--- src/rtl/csa45_accumulator.sv ---
// Streaming accumulator built on a 45-bit carry-select adder: sums num_terms operands
// from a valid/ready input and presents the total plus a sticky overflow on a valid/ready output.

module csa45_rca #(
    parameter int W = 9
) (
    input  logic [W-1:0] a_i,
    input  logic [W-1:0] b_i,
    input  logic         cin_i,
    output logic [W-1:0] s_o,
    output logic         cout_o
);

    logic c;

    always_comb begin
        c   = cin_i;
        s_o = '0;
        for (int i = 0; i < W; i++) begin
            s_o[i] = a_i[i] ^ b_i[i] ^ c;
            c      = (a_i[i] & b_i[i]) | (c & (a_i[i] ^ b_i[i]));
        end
        cout_o = c;
    end

endmodule

module C_Sel_A_45bit (
    input  logic [45:1] A,
    input  logic [45:1] B,
    input  logic        cin,
    output logic [45:1] S,
    output logic        cout
);

    localparam int BLK  = 9;
    localparam int NBLK = 5;

    logic [44:0]     a;
    logic [44:0]     b;
    logic [44:0]     sum;
    logic [BLK-1:0]  blk0Sum;
    logic            blk0Cout;
    logic [BLK-1:0]  selSum0 [1:NBLK-1];
    logic [BLK-1:0]  selSum1 [1:NBLK-1];
    logic [NBLK-1:1] selC0;
    logic [NBLK-1:1] selC1;
    logic            c;

    assign a = A;
    assign b = B;

    csa45_rca #(.W(BLK)) u_blk0 (
        .a_i    (a[BLK-1:0]),
        .b_i    (b[BLK-1:0]),
        .cin_i  (cin),
        .s_o    (blk0Sum),
        .cout_o (blk0Cout)
    );

    // Upper blocks precompute both carry-in outcomes so only a mux sits on the carry path.
    genvar k;
    generate
        for (k = 1; k < NBLK; k++) begin : g_sel
            csa45_rca #(.W(BLK)) u_c0 (
                .a_i    (a[k*BLK +: BLK]),
                .b_i    (b[k*BLK +: BLK]),
                .cin_i  (1'b0),
                .s_o    (selSum0[k]),
                .cout_o (selC0[k])
            );
            csa45_rca #(.W(BLK)) u_c1 (
                .a_i    (a[k*BLK +: BLK]),
                .b_i    (b[k*BLK +: BLK]),
                .cin_i  (1'b1),
                .s_o    (selSum1[k]),
                .cout_o (selC1[k])
            );
        end
    endgenerate

    always_comb begin
        sum            = '0;
        sum[BLK-1:0]   = blk0Sum;
        c              = blk0Cout;
        for (int j = 1; j < NBLK; j++) begin
            sum[j*BLK +: BLK] = c ? selSum1[j] : selSum0[j];
            c                 = c ? selC1[j] : selC0[j];
        end
        cout = c;
    end

    assign S = sum;

endmodule

module csa45_accumulator #(
    parameter int WIDTH = 45,
    parameter int CNT_W = 8
) (
    input  logic             clk,
    input  logic             rst_n,
    input  logic             start,
    input  logic [CNT_W-1:0] num_terms,
    input  logic             in_valid,
    output logic             in_ready,
    input  logic [WIDTH:1]   in_data,
    output logic             out_valid,
    input  logic             out_ready,
    output logic [WIDTH:1]   S_out,
    output logic             ovf,
    output logic             busy
);

    localparam logic [1:0] IDLE  = 2'd0;
    localparam logic [1:0] ACCUM = 2'd1;
    localparam logic [1:0] DONE  = 2'd2;

    logic [1:0]       state_q, state_d;
    logic [WIDTH:1]   acc_q, acc_d;
    logic             ovf_q, ovf_d;
    logic [CNT_W-1:0] rem_q, rem_d;
    logic [WIDTH:1]   addSum;
    logic             addCout;

    C_Sel_A_45bit u_adder (
        .A    (acc_q),
        .B    (in_data),
        .cin  (1'b0),
        .S    (addSum),
        .cout (addCout)
    );

    always_comb begin
        state_d = state_q;
        acc_d   = acc_q;
        ovf_d   = ovf_q;
        rem_d   = rem_q;
        case (state_q)
            IDLE: begin
                if (start) begin
                    acc_d   = '0;
                    ovf_d   = 1'b0;
                    rem_d   = num_terms;
                    state_d = (num_terms != '0) ? ACCUM : DONE;
                end
            end
            ACCUM: begin
                if (in_valid) begin
                    acc_d = addSum;
                    ovf_d = ovf_q | addCout;
                    rem_d = rem_q - 1'b1;
                    if (rem_q == CNT_W'(1)) begin
                        state_d = DONE;
                    end
                end
            end
            DONE: begin
                // A start arriving with the handshake is deliberately dropped.
                if (out_ready) begin
                    state_d = IDLE;
                end
            end
            default: state_d = IDLE;
        endcase
    end

    always_ff @(posedge clk or negedge rst_n) begin
        if (!rst_n) begin
            state_q <= IDLE;
            acc_q   <= '0;
            ovf_q   <= 1'b0;
            rem_q   <= '0;
        end else begin
            state_q <= state_d;
            acc_q   <= acc_d;
            ovf_q   <= ovf_d;
            rem_q   <= rem_d;
        end
    end

    assign in_ready  = (state_q == ACCUM);
    assign out_valid = (state_q == DONE);
    assign busy      = (state_q != IDLE);
    assign S_out     = acc_q;
    assign ovf       = ovf_q;

endmodule

--- config.mk ---
export PLATFORM = asap7
export DESIGN_NAME = csa45_accumulator
export DESIGN_NICKNAME = d
export VERILOG_FILES = /design/src/rtl/csa45_accumulator.sv
export SDC_FILE = /design/constraint.sdc
export NUM_CORES = 1
export LEC_CHECK = 0
export BUFFER_PORTS_ARGS = -buffer_cell BUFx2_ASAP7_75t_R
export CORE_ASPECT_RATIO = 0.6
export CORE_UTILIZATION = 63
export CORNER = BC
export DETAILED_ROUTE_END_ITERATION = 6
export GPL_ROUTABILITY_DRIVEN = 0
export GPL_TIMING_DRIVEN = 0
export PLACE_DENSITY_LB_ADDON = 0.12
export SETUP_SLACK_MARGIN = 2.0
export SYNTH_ARGS = -nofsm -noshare
export SYNTH_HDL_FRONTEND = slang
export SYNTH_HIERARCHICAL = 1
export SYNTH_MINIMUM_KEEP_SIZE = 0
export SYNTH_SLANG_ARGS = --single-unit
export TNS_END_PERCENT = 30
--- constraint.sdc ---
# times in ps, capacitances in fF
create_clock -name clk -period 725 [get_ports clk]
set_input_delay 0 -clock clk [delete_from_list [all_inputs] [get_ports clk]]
set_output_delay 0 -clock clk [all_outputs]
set_load 5 [all_outputs]
==> results of run 1 <==
[cell families (layout without fill, tap and decap cells)]
| kind of cell | Yosys count | in the layout | synth area share, % |
|---|---|---|---|
| adders and majority gates | 81 | 81 | 20.9 |
| DFF | 56 | 56 | 26.8 |
| AOI/OAI and AO/OA | 153 | 153 | 22.2 |
| and+or+nand+nor | 65 | 65 | 7.81 |
| buffers and inverters | 254 | 409 | 22.1 |
| other | 4 | 65 | 0.221 |
[registers in the layout, summed over array words and instances (netlist names)]
name and flops:
state_q 2, rem_q 8, ovf 1, S_out 45
[metal layers]
metal  global-route usage, %  wire length, um
M2                      29.3              550
M3                      24.6              814
M4                      3.19              244
M5                      3.46               78
M6                         0                0
M7                         0                0
[area by class of cell]
type,count,area [sq um],area share [%]
Buffer,28,2.80,2.94
Clock buffer,7,0.816,0.857
Clock inverter,1,0.0729,0.0766
Inverter,226,14.7,15.4
Multi-Input combinational cell,299,40.3,42.3
Sequential cell,56,21.2,22.3
Tap cell,62,1.81,1.90
Tie cell,65,2.84,2.99
Timing Repair Buffer,147,10.7,11.3
[cells in the mapped netlist (3+ instances only)]
cell,count,share of area (%)
AOI21x1,4,0.59
INVx3,164,15
OR4x1,12,1.5
OAI22x1,3,0.55
AND4x1,6,0.77
BUFx6f,7,1.3
BUFx2,16,1.5
OA211x2,56,8.3
AND2x2,30,3.3
AND3x1,7,0.77
INVx1,61,3.4
BUFx3,4,0.44
AOI22x1,5,0.92
OA22x2,5,0.92
DFFASRHQNx1,56,27
AO21x1,29,3.2
AO32x1,43,6.3
FAx1,81,21
[power groups by stage]
stage | Clock [mW] | Sequential, mW | Combinational [mW]
finish | 0.0666 | 0.224 | 1.34
global route | 0.0697 | 0.227 | 1.39
CTS | 0.0668 | 0.224 | 1.34
detailed placement | 0 | 0.228 | 1.32
global placement | 0 | 0.227 | 1.29
floorplan | 0 | 0.224 | 1.15
[repair_timing]
| item | in CTS | in global routing |
|---|---|---|
| hold buffers | 41 | 0 |
| setup endpoints to repair | 0 | 0 |
| gates resized for setup | 0 | 0 |
| endpoints found under the hold margin | 80 | 0 |
[critical path: cells and delay by family (launching register included)]
family	cells	cell delay, ps
flip-flops	1	42
AO/OA/AOI/OAI	4	76
adder cells (fa/ha/maj)	9	204
buffers and inverters	14	155
[per-stage QoR]
stage                     hold WS [ps]  cell area, sq um  setup WS, ps  std cells
after global placement            15.6              91.3           238        842
after floorplan                  -16.9              81.8           244        674
after detailed placement          16.3              91.3           232        842
after CTS                        0.215              95.2           226        891
final                             1.56              95.2           228        891
after global routing              1.52              95.2           206        891
[worst max-delay path by stage]
stage                          from  cells past startpoint        end
after floorplan           S_out[10]                     26        ovf
after global placement     S_out[1]                     27  S_out[32]
after detailed placement   S_out[1]                     27  S_out[31]
after CTS                  S_out[1]                     27  S_out[31]
after global routing       S_out[1]                     27  S_out[31]
final                      S_out[1]                     27  S_out[31]
==> results, run 1 <==
- The max-capacitance violation count is 0.
- The flow ran to the end, and the final reports show no timing, DRC or antenna violations.
- The fraction of power consumed by the clock network is just over 4%.
- The slew of the pin with the lowest slew margin is 189 ps.
- The number of pins exceeding their max-slew limit in the final report is 0.
- The setup path with the least slack is of type reg -> reg.
- The number of global-route vias before repair came to 6,247.
- The analysis attributes to net switching a power of just over 800 uW.
- STA puts the critical path data required time at roughly 760 ps.
- The share of cells above drive strength 1 is ~54%.
- The clock-pin slew on the worst setup and hold paths is roughly 23 ps.
- The initial utilization of the core area, before any placement, comes to 65.6%.
- The die span in y is between 10 and 15 um.
- The number of hold violations in the final report came to 0.
- Global routing consumed, over all layers together, 12.3% of the routing resources.
- The floorplan has 31 rows.
- The cell area after synthesis is just under 80 sq um.
- Once detail routing completed, the nets flagged for antenna violations numbered 0.
- In this run the number of H-tree levels came out at 2.
- The highest-delay cell along the critical path is DFFASRHQNx1.
- By instance count, the cell type seen most on the critical path is INVx3.
- The final layout net count is a little under 1,000.
- The number of synthesis warnings is 42.
- Before antenna repair, the detailed router went through 3 iterations.
- The number of different library cells used by synthesis comes to 35.
- The net switching fraction of the power is approximately 50%.
- The endpoint of the worst register-to-register path is S_out[31].
- The clock sink total is between 50 and 60.
- After detailed routing, the number of vias per cell comes to 7.03.
- The share of the clock period used by the worst path is between 60 and 70%.
- The largest net degree at the start of global routing is between 50 and 60.
- In this design, the stage delay of the slowest critical-path cell is ~42 ps.
- The average routed wire per standard cell is 1.89 um.
- The completed layout was analyzed and its total power is 1.63 mW.
- In this run the worst hold path is classified as in -> async.
- Along the worst path, the maximum fanout reaches 10.
- Summed over all layers, the routed wires come to 1690 um.
- Internal power comes to approximately 820 uW.
- The fmax is 2010 MHz.
- The areal power density over the cells is about 17,000 nW/um^2.
- The most common cell after layout, fill and taps aside is INVx3.
- After synthesis, flip-flops and latches occupy a little over a quarter of the total area.
- STA classifies the critical path startpoint as a flip-flop.
- Of the total power, combinational logic draws between 80% and 90%.
- The static leakage is roughly 55 nW.
- The post-CTS setup buffer count is 0.
- The number of filler instances in the final layout is roughly 640.
- Setup repair after global routing left no endpoint under its margin.
- The data arrival time of the worst path is ~530 ps.
- Cells fill between 70% and 80% of the core in the end.
- The synthesis-stage register bit count is 56.
- The count of buffers added on input and output ports is around 110.
- In the synthesized netlist the async set-or-reset flop fraction comes to 100%.
- The number of antenna diodes in the final layout is 0.
- The worst register-to-register path begins at S_out[1].
- The final critical delay including setup and external delays is 497 ps.
- The clock passes through at most 2 buffers.
- For the final database, setup skew stands at around 3.3 ps.
- The library cells used most frequently in the layout, excluding fill and tap cells, are INVx3, BUFx2, FAx1.
- The part of the total power dissipated in sequential elements is approximately 14%.
- The TritonCTS clock tree is built.
- After technology mapping, the gate count stands at around 600.
- Setup violations remaining at the end of the flow were counted as 0.
- In the final timing run, aggregate negative setup slack is 0 ps.
- Headroom to the max-slew limit came out at 40.9%.
- The initial DRC count is about 160.
- Clock latency on the worst-skew pair, taken at its later pin, is 45 ps.
- The die is 16.5 um wide.
- The HPWL after detailed placement is around 1300 um.
- The via total after detailed routing is 6,261.
- TritonCTS created 5 clock buffers.
- Pin placement for this block handled ~110 I/O pins.
- The post-route DRC violation count is 0.
- The remaining global-route overflow is 0.
- The floorplan core area is ~120 sq um.
- The worst register-to-register path has a setup slack of 228 ps.
- The worst-case reg-to-reg path depth is 27.
- The first-pass GRT wire length is between 2000 and 3000 um.
- From synthesis to final layout, the design area changed by 20.3%.
- Across the VDD grid, the largest voltage drop is ~4400 uV.
- The most used flip-flop cell after synthesis is DFFASRHQNx1.
- The worst setup path is captured at a flip-flop.
- Averaged over all synthesized cells, the footprint is between 0.1 and 0.15 sq um.
- The root buffer selected by CTS is BUFx4.
- The floorplan step defined a die boundary enclosing about 180 sq um.
Note: power is estimated with default switching activity, not from simulation.
==> run 2: changes to the inputs <==
--- a/config.mk
+++ b/config.mk
@@ -7,7 +7,7 @@
 export LEC_CHECK = 0
 export BUFFER_PORTS_ARGS = -buffer_cell BUFx2_ASAP7_75t_R
 export CORE_ASPECT_RATIO = 0.6
-export CORE_UTILIZATION = 63
+export CORE_UTILIZATION = 58
 export CORNER = BC
 export DETAILED_ROUTE_END_ITERATION = 6
 export GPL_ROUTABILITY_DRIVEN = 0
==> constraint.sdc (replaced) <==
# times in ps, capacitances in fF
create_clock -name clk -period 510 [get_ports clk]
set_input_delay 0 -clock clk [delete_from_list [all_inputs] [get_ports clk]]
set_output_delay 0 -clock clk [all_outputs]
set_load 5 [all_outputs]
==> results, run 2 (synthesis gave the netlist of run 1 again) <==
- Status: finished, violations left (was finished, final reports clean).
- The checks that failed: hold timing.
- The number of filler instances in the final layout came to 738 (was 637).
- The largest net degree at the start of global routing is 57 (unchanged).
- The number of H-tree branching levels came to 2 (unchanged).
- The worst clock skew on the final layout is 3.69 ps (was 3.33 ps).
- The TritonCTS buffer count is 5 (unchanged).
- The multi-input gate area in the final layout is 40.4 sq um (was 40.3 sq um).
- The worst slack at placement is 12.9 ps (was 232 ps).
- The total of buffers placed on input and output ports is 106 (unchanged).
- The final critical-path setup slack is 22.1 ps (was 228 ps).
- The number of pins exceeding their max-slew limit in the final report is 0 (unchanged).
- The most common cell after layout, fill and taps aside is BUFx2 (was INVx3).
- The average routed wire per standard cell was 1.89 um (about the same).
- The flip-flop count of the largest register after layout is 45 (unchanged).
- The total routing usage reported by global routing came to 11.4% (was 12.3%).
- The floorplan core area is 134 sq um (was 121 sq um).
- Setup repair after global routing missed its margin: false (unchanged).
- The max-capacitance violation count came to 0 (unchanged).
- The final layout net count is 973 (was 967).
- The utilization after layout came to 71.6% (was 78.9%).
- The die span in y is 11.0 um (was 10.7 um).
- The category of the critical setup timing path is reg -> reg (unchanged).
- The number of top-level pins is 107 (unchanged).
- The antenna diode instance count is 0 (unchanged).
- The final critical delay including setup and external delays is 488 ps (was 497 ps).
- The number of search-and-repair iterations in the first detailed-routing pass is 4 (was 3).
- The data arrival time of the worst path is 521 ps (was 529 ps).
- The final cell count without fillers is 901 (was 891).
- The number of hold violations in the final report is 3 (was 0).
- The total wire length is 1700 um (was 1690 um).
- The share of cells above drive strength 1 is 54.6% (was 54.3%).
- The remaining global-route overflow was 0 (unchanged).
- The worst-case reg-to-reg path depth is 27 (unchanged).
- The worst hold path class is in -> async (unchanged).
- The final hold slack is -5.91 ps (was 1.56 ps).
- The slew of the pin with the lowest slew margin is 205 ps (was 189 ps).
- The clock-pin slew on the worst setup and hold paths was 24 ps (was 23 ps).
- The number of nets still failing antenna checks after routing came to 0 (unchanged).
- The root buffer selected by CTS is BUFx4 (unchanged).
- The maximum VDD drop is 6860 uV (was 4430 uV).
- The synthesis-to-layout area growth is 21.0% (was 20.3%).
- The headroom to the max-slew limit is 36.1% (was 40.9%).
- The setup slack of the worst register-to-register path came to 22 ps (was 228 ps).
- The insertion delay to the later sink of the worst-skew pair is 46 ps (was 45 ps).
- The share of the clock period used by the worst path is 95.7% (was 68.6%).
- The number of global-route vias before repair came to 6,210 (was 6,247).
- The cell count after placement was 846 (was 842).
- The data required time of the worst path is 543 ps (was 757 ps).
- The initial DRC count is 269 (was 163).
- The maximum clock insertion buffer count is 2 (unchanged).
- Most frequent cells in the layout: BUFx2, INVx3, FAx1 (was INVx3, BUFx2, FAx1).
- The type of origin of the critical path is a flip-flop (unchanged).
- The per-cell via count in the routed design was 6.83 (was 7.03).
- The number of standard-cell rows in the floorplan is 33 (was 31).
- The critical-path maximum fanout is 11 (was 10).
- The static leakage was 54.9 nW (was 54.6 nW).
- The TritonCTS clock tree is built (unchanged).
- The initial cell density of the core is 59.2% (was 65.6%).
- The areal power density over the cells is 24,300 nW/um^2 (was 17,100 nW/um^2).
- The flip-flop and latch area was 21.2 sq um (unchanged).
- The area of the die is 189 sq um (was 176 sq um).
- The setup violation total in the final timing report is 0 (unchanged).
- The via total after detailed routing is 6,155 (was 6,261).
- The clock sink total is 56 (unchanged).
- The post-route DRC violation count came to 0 (unchanged).
- The fmax came to 2050 MHz (was 2010 MHz).
- The first-pass GRT wire length came to 2840 um (was 2830 um).
- The floorplan die width is 17.1 um (was 16.5 um).
- The half-perimeter wire length of the detailed placement result came to 1320 um (about the same).
- The type of element capturing the critical path is a flip-flop (unchanged).
- The total negative slack for setup checks is 0 ps (unchanged).
run 2: cell count changes in the layout (fill, tap and decap cells not counted), sizes merged:
cell and delta:
OAI21 +1, INV +2, BUF +3
run 2: layout make-up:
class / count / share of cell area (%)
Multi-Input combinational cell: 300 / 42.1
Timing Repair Buffer: 152 / 11.6
Inverter: 226 / 15.3
Tie cell: 65 / 2.97
Sequential cell: 56 / 22.2
Clock buffer: 5 / 0.533
Clock inverter: 3 / 0.289
Tap cell: 66 / 2.01
Buffer: 28 / 2.98
run 2: worst paths after layout:
check | endpoint | from
min | S_out[3] | rst_n
min reg2reg | rem_q[1] | rem_q[1]
max | S_out[35] | S_out[1]
max reg2reg | S_out[35] | S_out[1]
max in group asynchronous | S_out[23] | rst_n
min in group clk | rem_q[1] | num_terms[1]
run 2: through the flow:
stage / instance area [sq um] / total power, mW
CTS: 95.6 / 2.32
detailed placement: 91.5 / 2.20
finish: 95.8 / 2.33
global route: 95.8 / 2.41
global placement: 91.5 / 2.16
floorplan: 81.8 / 1.96
run 2: layer usage:
layer / global-route usage (%) / vias to the layer above / wire, um
M7: 0 / - / 0
M6: 0 / 0 / 0
M5: 2.35 / 0 / 59
M4: 3.37 / 73 / 219
M3: 23.2 / 529 / 851
M2: 27.1 / 3390 / 572
M1: - / 2163 / -
run 2: what timing repair did:
item,CTS,global route
setup buffers,0,0
hold buffers,46,0
endpoints found under the setup margin,0,10
resized for setup,0,4
hold endpoints to repair,69,0
run 2: power by group:
part	switching, mW	leakage [nW]	total [mW]	internal (mW)
sequential	0.0401	6.11	0.319	0.279
combinational	1.07	48.2	1.92	0.851
clock	0.0595	0.593	0.0877	0.0282
total	1.17	54.9	2.33	1.16
run 2: critical path, cell delays in order, from the launching register on:
cell         delay, ps
DFFASRHQNx1         46
INVx2               10
FAx1                23
INVx3                8
FAx1                23
INVx3                8
FAx1                23
INVx3                8
FAx1                22
INVx3                8
FAx1                24
INVx3                9
FAx1                22
INVx3                8
FAx1                22
INVx3                8
FAx1                23
INVx3                8
FAx1                24
INVx3                9
BUFx6f              16
INVx3                7
AOI21x1             10
BUFx3               21
BUFx4f              21
OAI21x1             22
AO21x1              19
AO32x1              18
==> run 3: changes to the inputs <==
--- a/config.mk
+++ b/config.mk
@@ -7,7 +7,7 @@
 export LEC_CHECK = 0
 export BUFFER_PORTS_ARGS = -buffer_cell BUFx2_ASAP7_75t_R
 export CORE_ASPECT_RATIO = 0.6
-export CORE_UTILIZATION = 58
+export CORE_UTILIZATION = 45
 export CORNER = BC
 export DETAILED_ROUTE_END_ITERATION = 6
 export GPL_ROUTABILITY_DRIVEN = 0
==> results, run 3 (synthesis gave the netlist of run 1 again) <==
- The area of all placed cells without fillers was 96.1 sq um (was 95.8 sq um).
- The M3 layer wire length in the routed design was 849 um (was 851 um).
- The total negative slack for setup checks was 0 ps (unchanged).
- The flip-flop count of the largest register after layout came to 45 (unchanged).
- Setup repair after global routing missed its margin: true (was false).
- The number of hold violations in the final report came to 1 (was 3).
- The data arrival time of the worst path came to 538 ps (was 521 ps).
- The highest-delay cell along the critical path is DFFASRHQNx1 (unchanged).
- The endpoint of the worst register-to-register path is ovf (was S_out[35]).
- The total wire length is 1760 um (was 1700 um).
- The largest net degree at the start of global routing came to 57 (unchanged).
- The final hold slack is -4.20 ps (was -5.91 ps).
- The category of the critical setup timing path is reg -> reg (unchanged).
- The number of filler instances in the final layout is 944 (was 738).
- The antenna diode instance count is 0 (unchanged).
- The worst-case reg-to-reg path depth is 26 (was 27).
- The average routed wire per standard cell was 1.95 um (was 1.89 um).
- The die span in y is 12.3 um (was 11.0 um).
- The number of global-route vias before repair is 6,241 (was 6,210).
- The worst hold path class is in -> async (unchanged).
- The wire length on M2 is 672 um (was 572 um).
- The beginning of the critical path was S_out[10] (was S_out[1]).
- The area of the die is 235 sq um (was 189 sq um).
- The static leakage is 55.2 nW (was 54.9 nW).
- The setup violation total in the final timing report came to 0 (unchanged).
- The power share of the combinational group was 81.5% (was 82.5%).
- The final cell count without fillers is 905 (was 901).
- The cell count after placement came to 854 (was 846).
- The part of the total power dissipated in sequential elements is 13.6% (was 13.7%).
- The final layout net count was 969 (was 973).
- The type of element capturing the critical path is a flip-flop (unchanged).
- The number of search-and-repair iterations in the first detailed-routing pass came to 3 (was 4).
- The setup slack of the worst register-to-register path is 18 ps (was 22 ps).
- The clock sink total is 56 (unchanged).
- The number of H-tree branching levels is 2 (unchanged).
- The net switching fraction of the power is 49.4% (was 50.3%).
- The multi-input gate area in the final layout is 40.3 sq um (was 40.4 sq um).
- Most frequent cells in the layout: INVx3, BUFx2, FAx1 (was BUFx2, INVx3, FAx1).
- The headroom to the max-slew limit came to 31.4% (was 36.1%).
- The internal cell power was 1.19 mW (was 1.16 mW).
- The clock-pin slew on the worst setup and hold paths is 24 ps (about the same).
- The initial DRC count is 220 (was 269).
- The areal power density over the cells was 24,400 nW/um^2 (was 24,300 nW/um^2).
- The final critical delay including setup and external delays came to 492 ps (was 488 ps).
- The peak per-stage delay on the critical path is 42 ps (was 46 ps).
- The root buffer selected by CTS is BUFx4 (unchanged).
- The fmax came to 2030 MHz (was 2050 MHz).
- The maximum VDD drop came to 4930 uV (was 6860 uV).
- The share of cells above drive strength 1 came to 54.4% (was 54.6%).
- The total routing usage reported by global routing is 9.34% (was 11.4%).
- The number of nets still failing antenna checks after routing is 0 (unchanged).
- The insertion delay to the later sink of the worst-skew pair came to 46 ps (about the same).
- The half-perimeter wire length of the detailed placement result is 1360 um (was 1320 um).
- The first-pass GRT wire length was 2870 um (was 2840 um).
- Violated checks: hold timing (unchanged).
- The max-capacitance violation count is 0 (unchanged).
- The switching power is 1.16 mW (was 1.17 mW).
- The final critical-path setup slack came to 17.5 ps (was 22.1 ps).
- The synthesis-to-layout area growth is 21.4% (was 21.0%).
- The floorplan core area was 170 sq um (was 134 sq um).
- The TritonCTS buffer count is 5 (unchanged).
- The most common cell after layout, fill and taps aside was INVx3 (was BUFx2).
- The via total after detailed routing is 6,191 (was 6,155).
- The utilization after layout came to 56.4% (was 71.6%).
- The type of origin of the critical path is a flip-flop (unchanged).
- The area of placed instances is 91.7 sq um (was 91.5 sq um).
- The worst slack at placement was 16.0 ps (was 12.9 ps).
- The data required time of the worst path is 555 ps (was 543 ps).
- The number of top-level pins came to 107 (unchanged).
- The critical-path maximum fanout is 10 (was 11).
- The flip-flop and latch area is 21.2 sq um (unchanged).
- The dominant delay contributor by cell family on the critical path is adder cells (unchanged).
- Status: finished, violations left (unchanged).
- The power after layout was 2.34 mW (was 2.33 mW).
- The amount of wire on M4 after detailed routing came to 191 um (was 219 um).
- The TritonCTS clock tree was built (unchanged).
- The per-cell via count in the routed design is 6.84 (was 6.83).
- The maximum clock insertion buffer count is 2 (unchanged).
- The share of the clock period used by the worst path is 96.6% (was 95.7%).
- The number of standard-cell rows in the floorplan came to 37 (was 33).
- The post-route DRC violation count is 0 (unchanged).
- The total of buffers placed on input and output ports is 106 (unchanged).
- The reg-to-reg critical path startpoint is S_out[10] (was S_out[1]).
- The initial cell density of the core is 46.4% (was 59.2%).
- The floorplan die width is 19.1 um (was 17.1 um).
- The fraction of power consumed by the clock network is 4.9% (was 3.8%).
- The number of pins exceeding their max-slew limit in the final report was 0 (unchanged).
- The number of buffers and inverters on the critical path was 11 (was 14).
- The remaining global-route overflow is 0 (unchanged).
- The worst clock skew on the final layout is 4.11 ps (was 3.69 ps).
- The slew of the pin with the lowest slew margin is 220 ps (was 205 ps).
==> run 3: cell count changes in the layout (fill, tap and decap cells not counted), sizes merged <==
cell / change
INV: -3
OAI21: -1
==> run 3: how the worst max path moves through the flow <==
| stage | to | depth (start not counted) |
|---|---|---|
| 2_1_floorplan | ovf | 26 |
| 3_3_place_gp | S_out[34] | 27 |
| 3_5_place_dp | S_out[33] | 27 |
| 4_1_cts | S_out[33] | 27 |
| 5_1_grt | ovf | 26 |
| 6_report | ovf | 26 |
==> run 3: repair_timing <==
item                       in CTS  in global routing
hold endpoints to repair       65                  0
hold buffers                   42                  0
setup buffers                   0                  1
resized for setup               0                  3
setup endpoints to repair       0                 10
==> run 3: worst reg2reg max path, stage delays in order (launching register included) <==
cell and delay, ps:
DFFASRHQNx1 42, INVx1 19, FAx1 30, INVx3 8
FAx1 23, INVx3 8, FAx1 22, INVx3 8
FAx1 22, INVx3 8, FAx1 22, INVx3 8
FAx1 23, INVx3 9, FAx1 22, INVx3 8
FAx1 22, INVx3 8, FAx1 23, INVx3 6
AND2x2 18, AO21x1 20, BUFx2 23, OA211x2 32
OR4x1 24, AND3x1 14, OA22x2 18
==> run 3: power by group through the flow <==
stage               clock network, mW  registers (mW)  logic [mW]
finish                          0.114           0.319        1.91
global route                    0.119           0.323        1.99
CTS                             0.116           0.318        1.90
detailed placement                  0           0.324        1.87
global placement                    0           0.323        1.85
floorplan                           0           0.318        1.64
==> run 3: cell type report <==
class	count	share of cell area, %
Sequential cell	56	22.1
Timing Repair Buffer	149	11.4
Tie cell	65	2.96
Clock buffer	8	1.20
Buffer	28	2.97
Inverter	226	15.3
Multi-Input combinational cell	299	41.9
Tap cell	74	2.25
==> run 3: per-layer routing <==
layer  track usage, %  share of wire [%]
M7                  0                  0
M6                  0                  0
M5               1.60                2.7
M4               2.79                 11
M3               18.4                 48
M2               23.0                 38
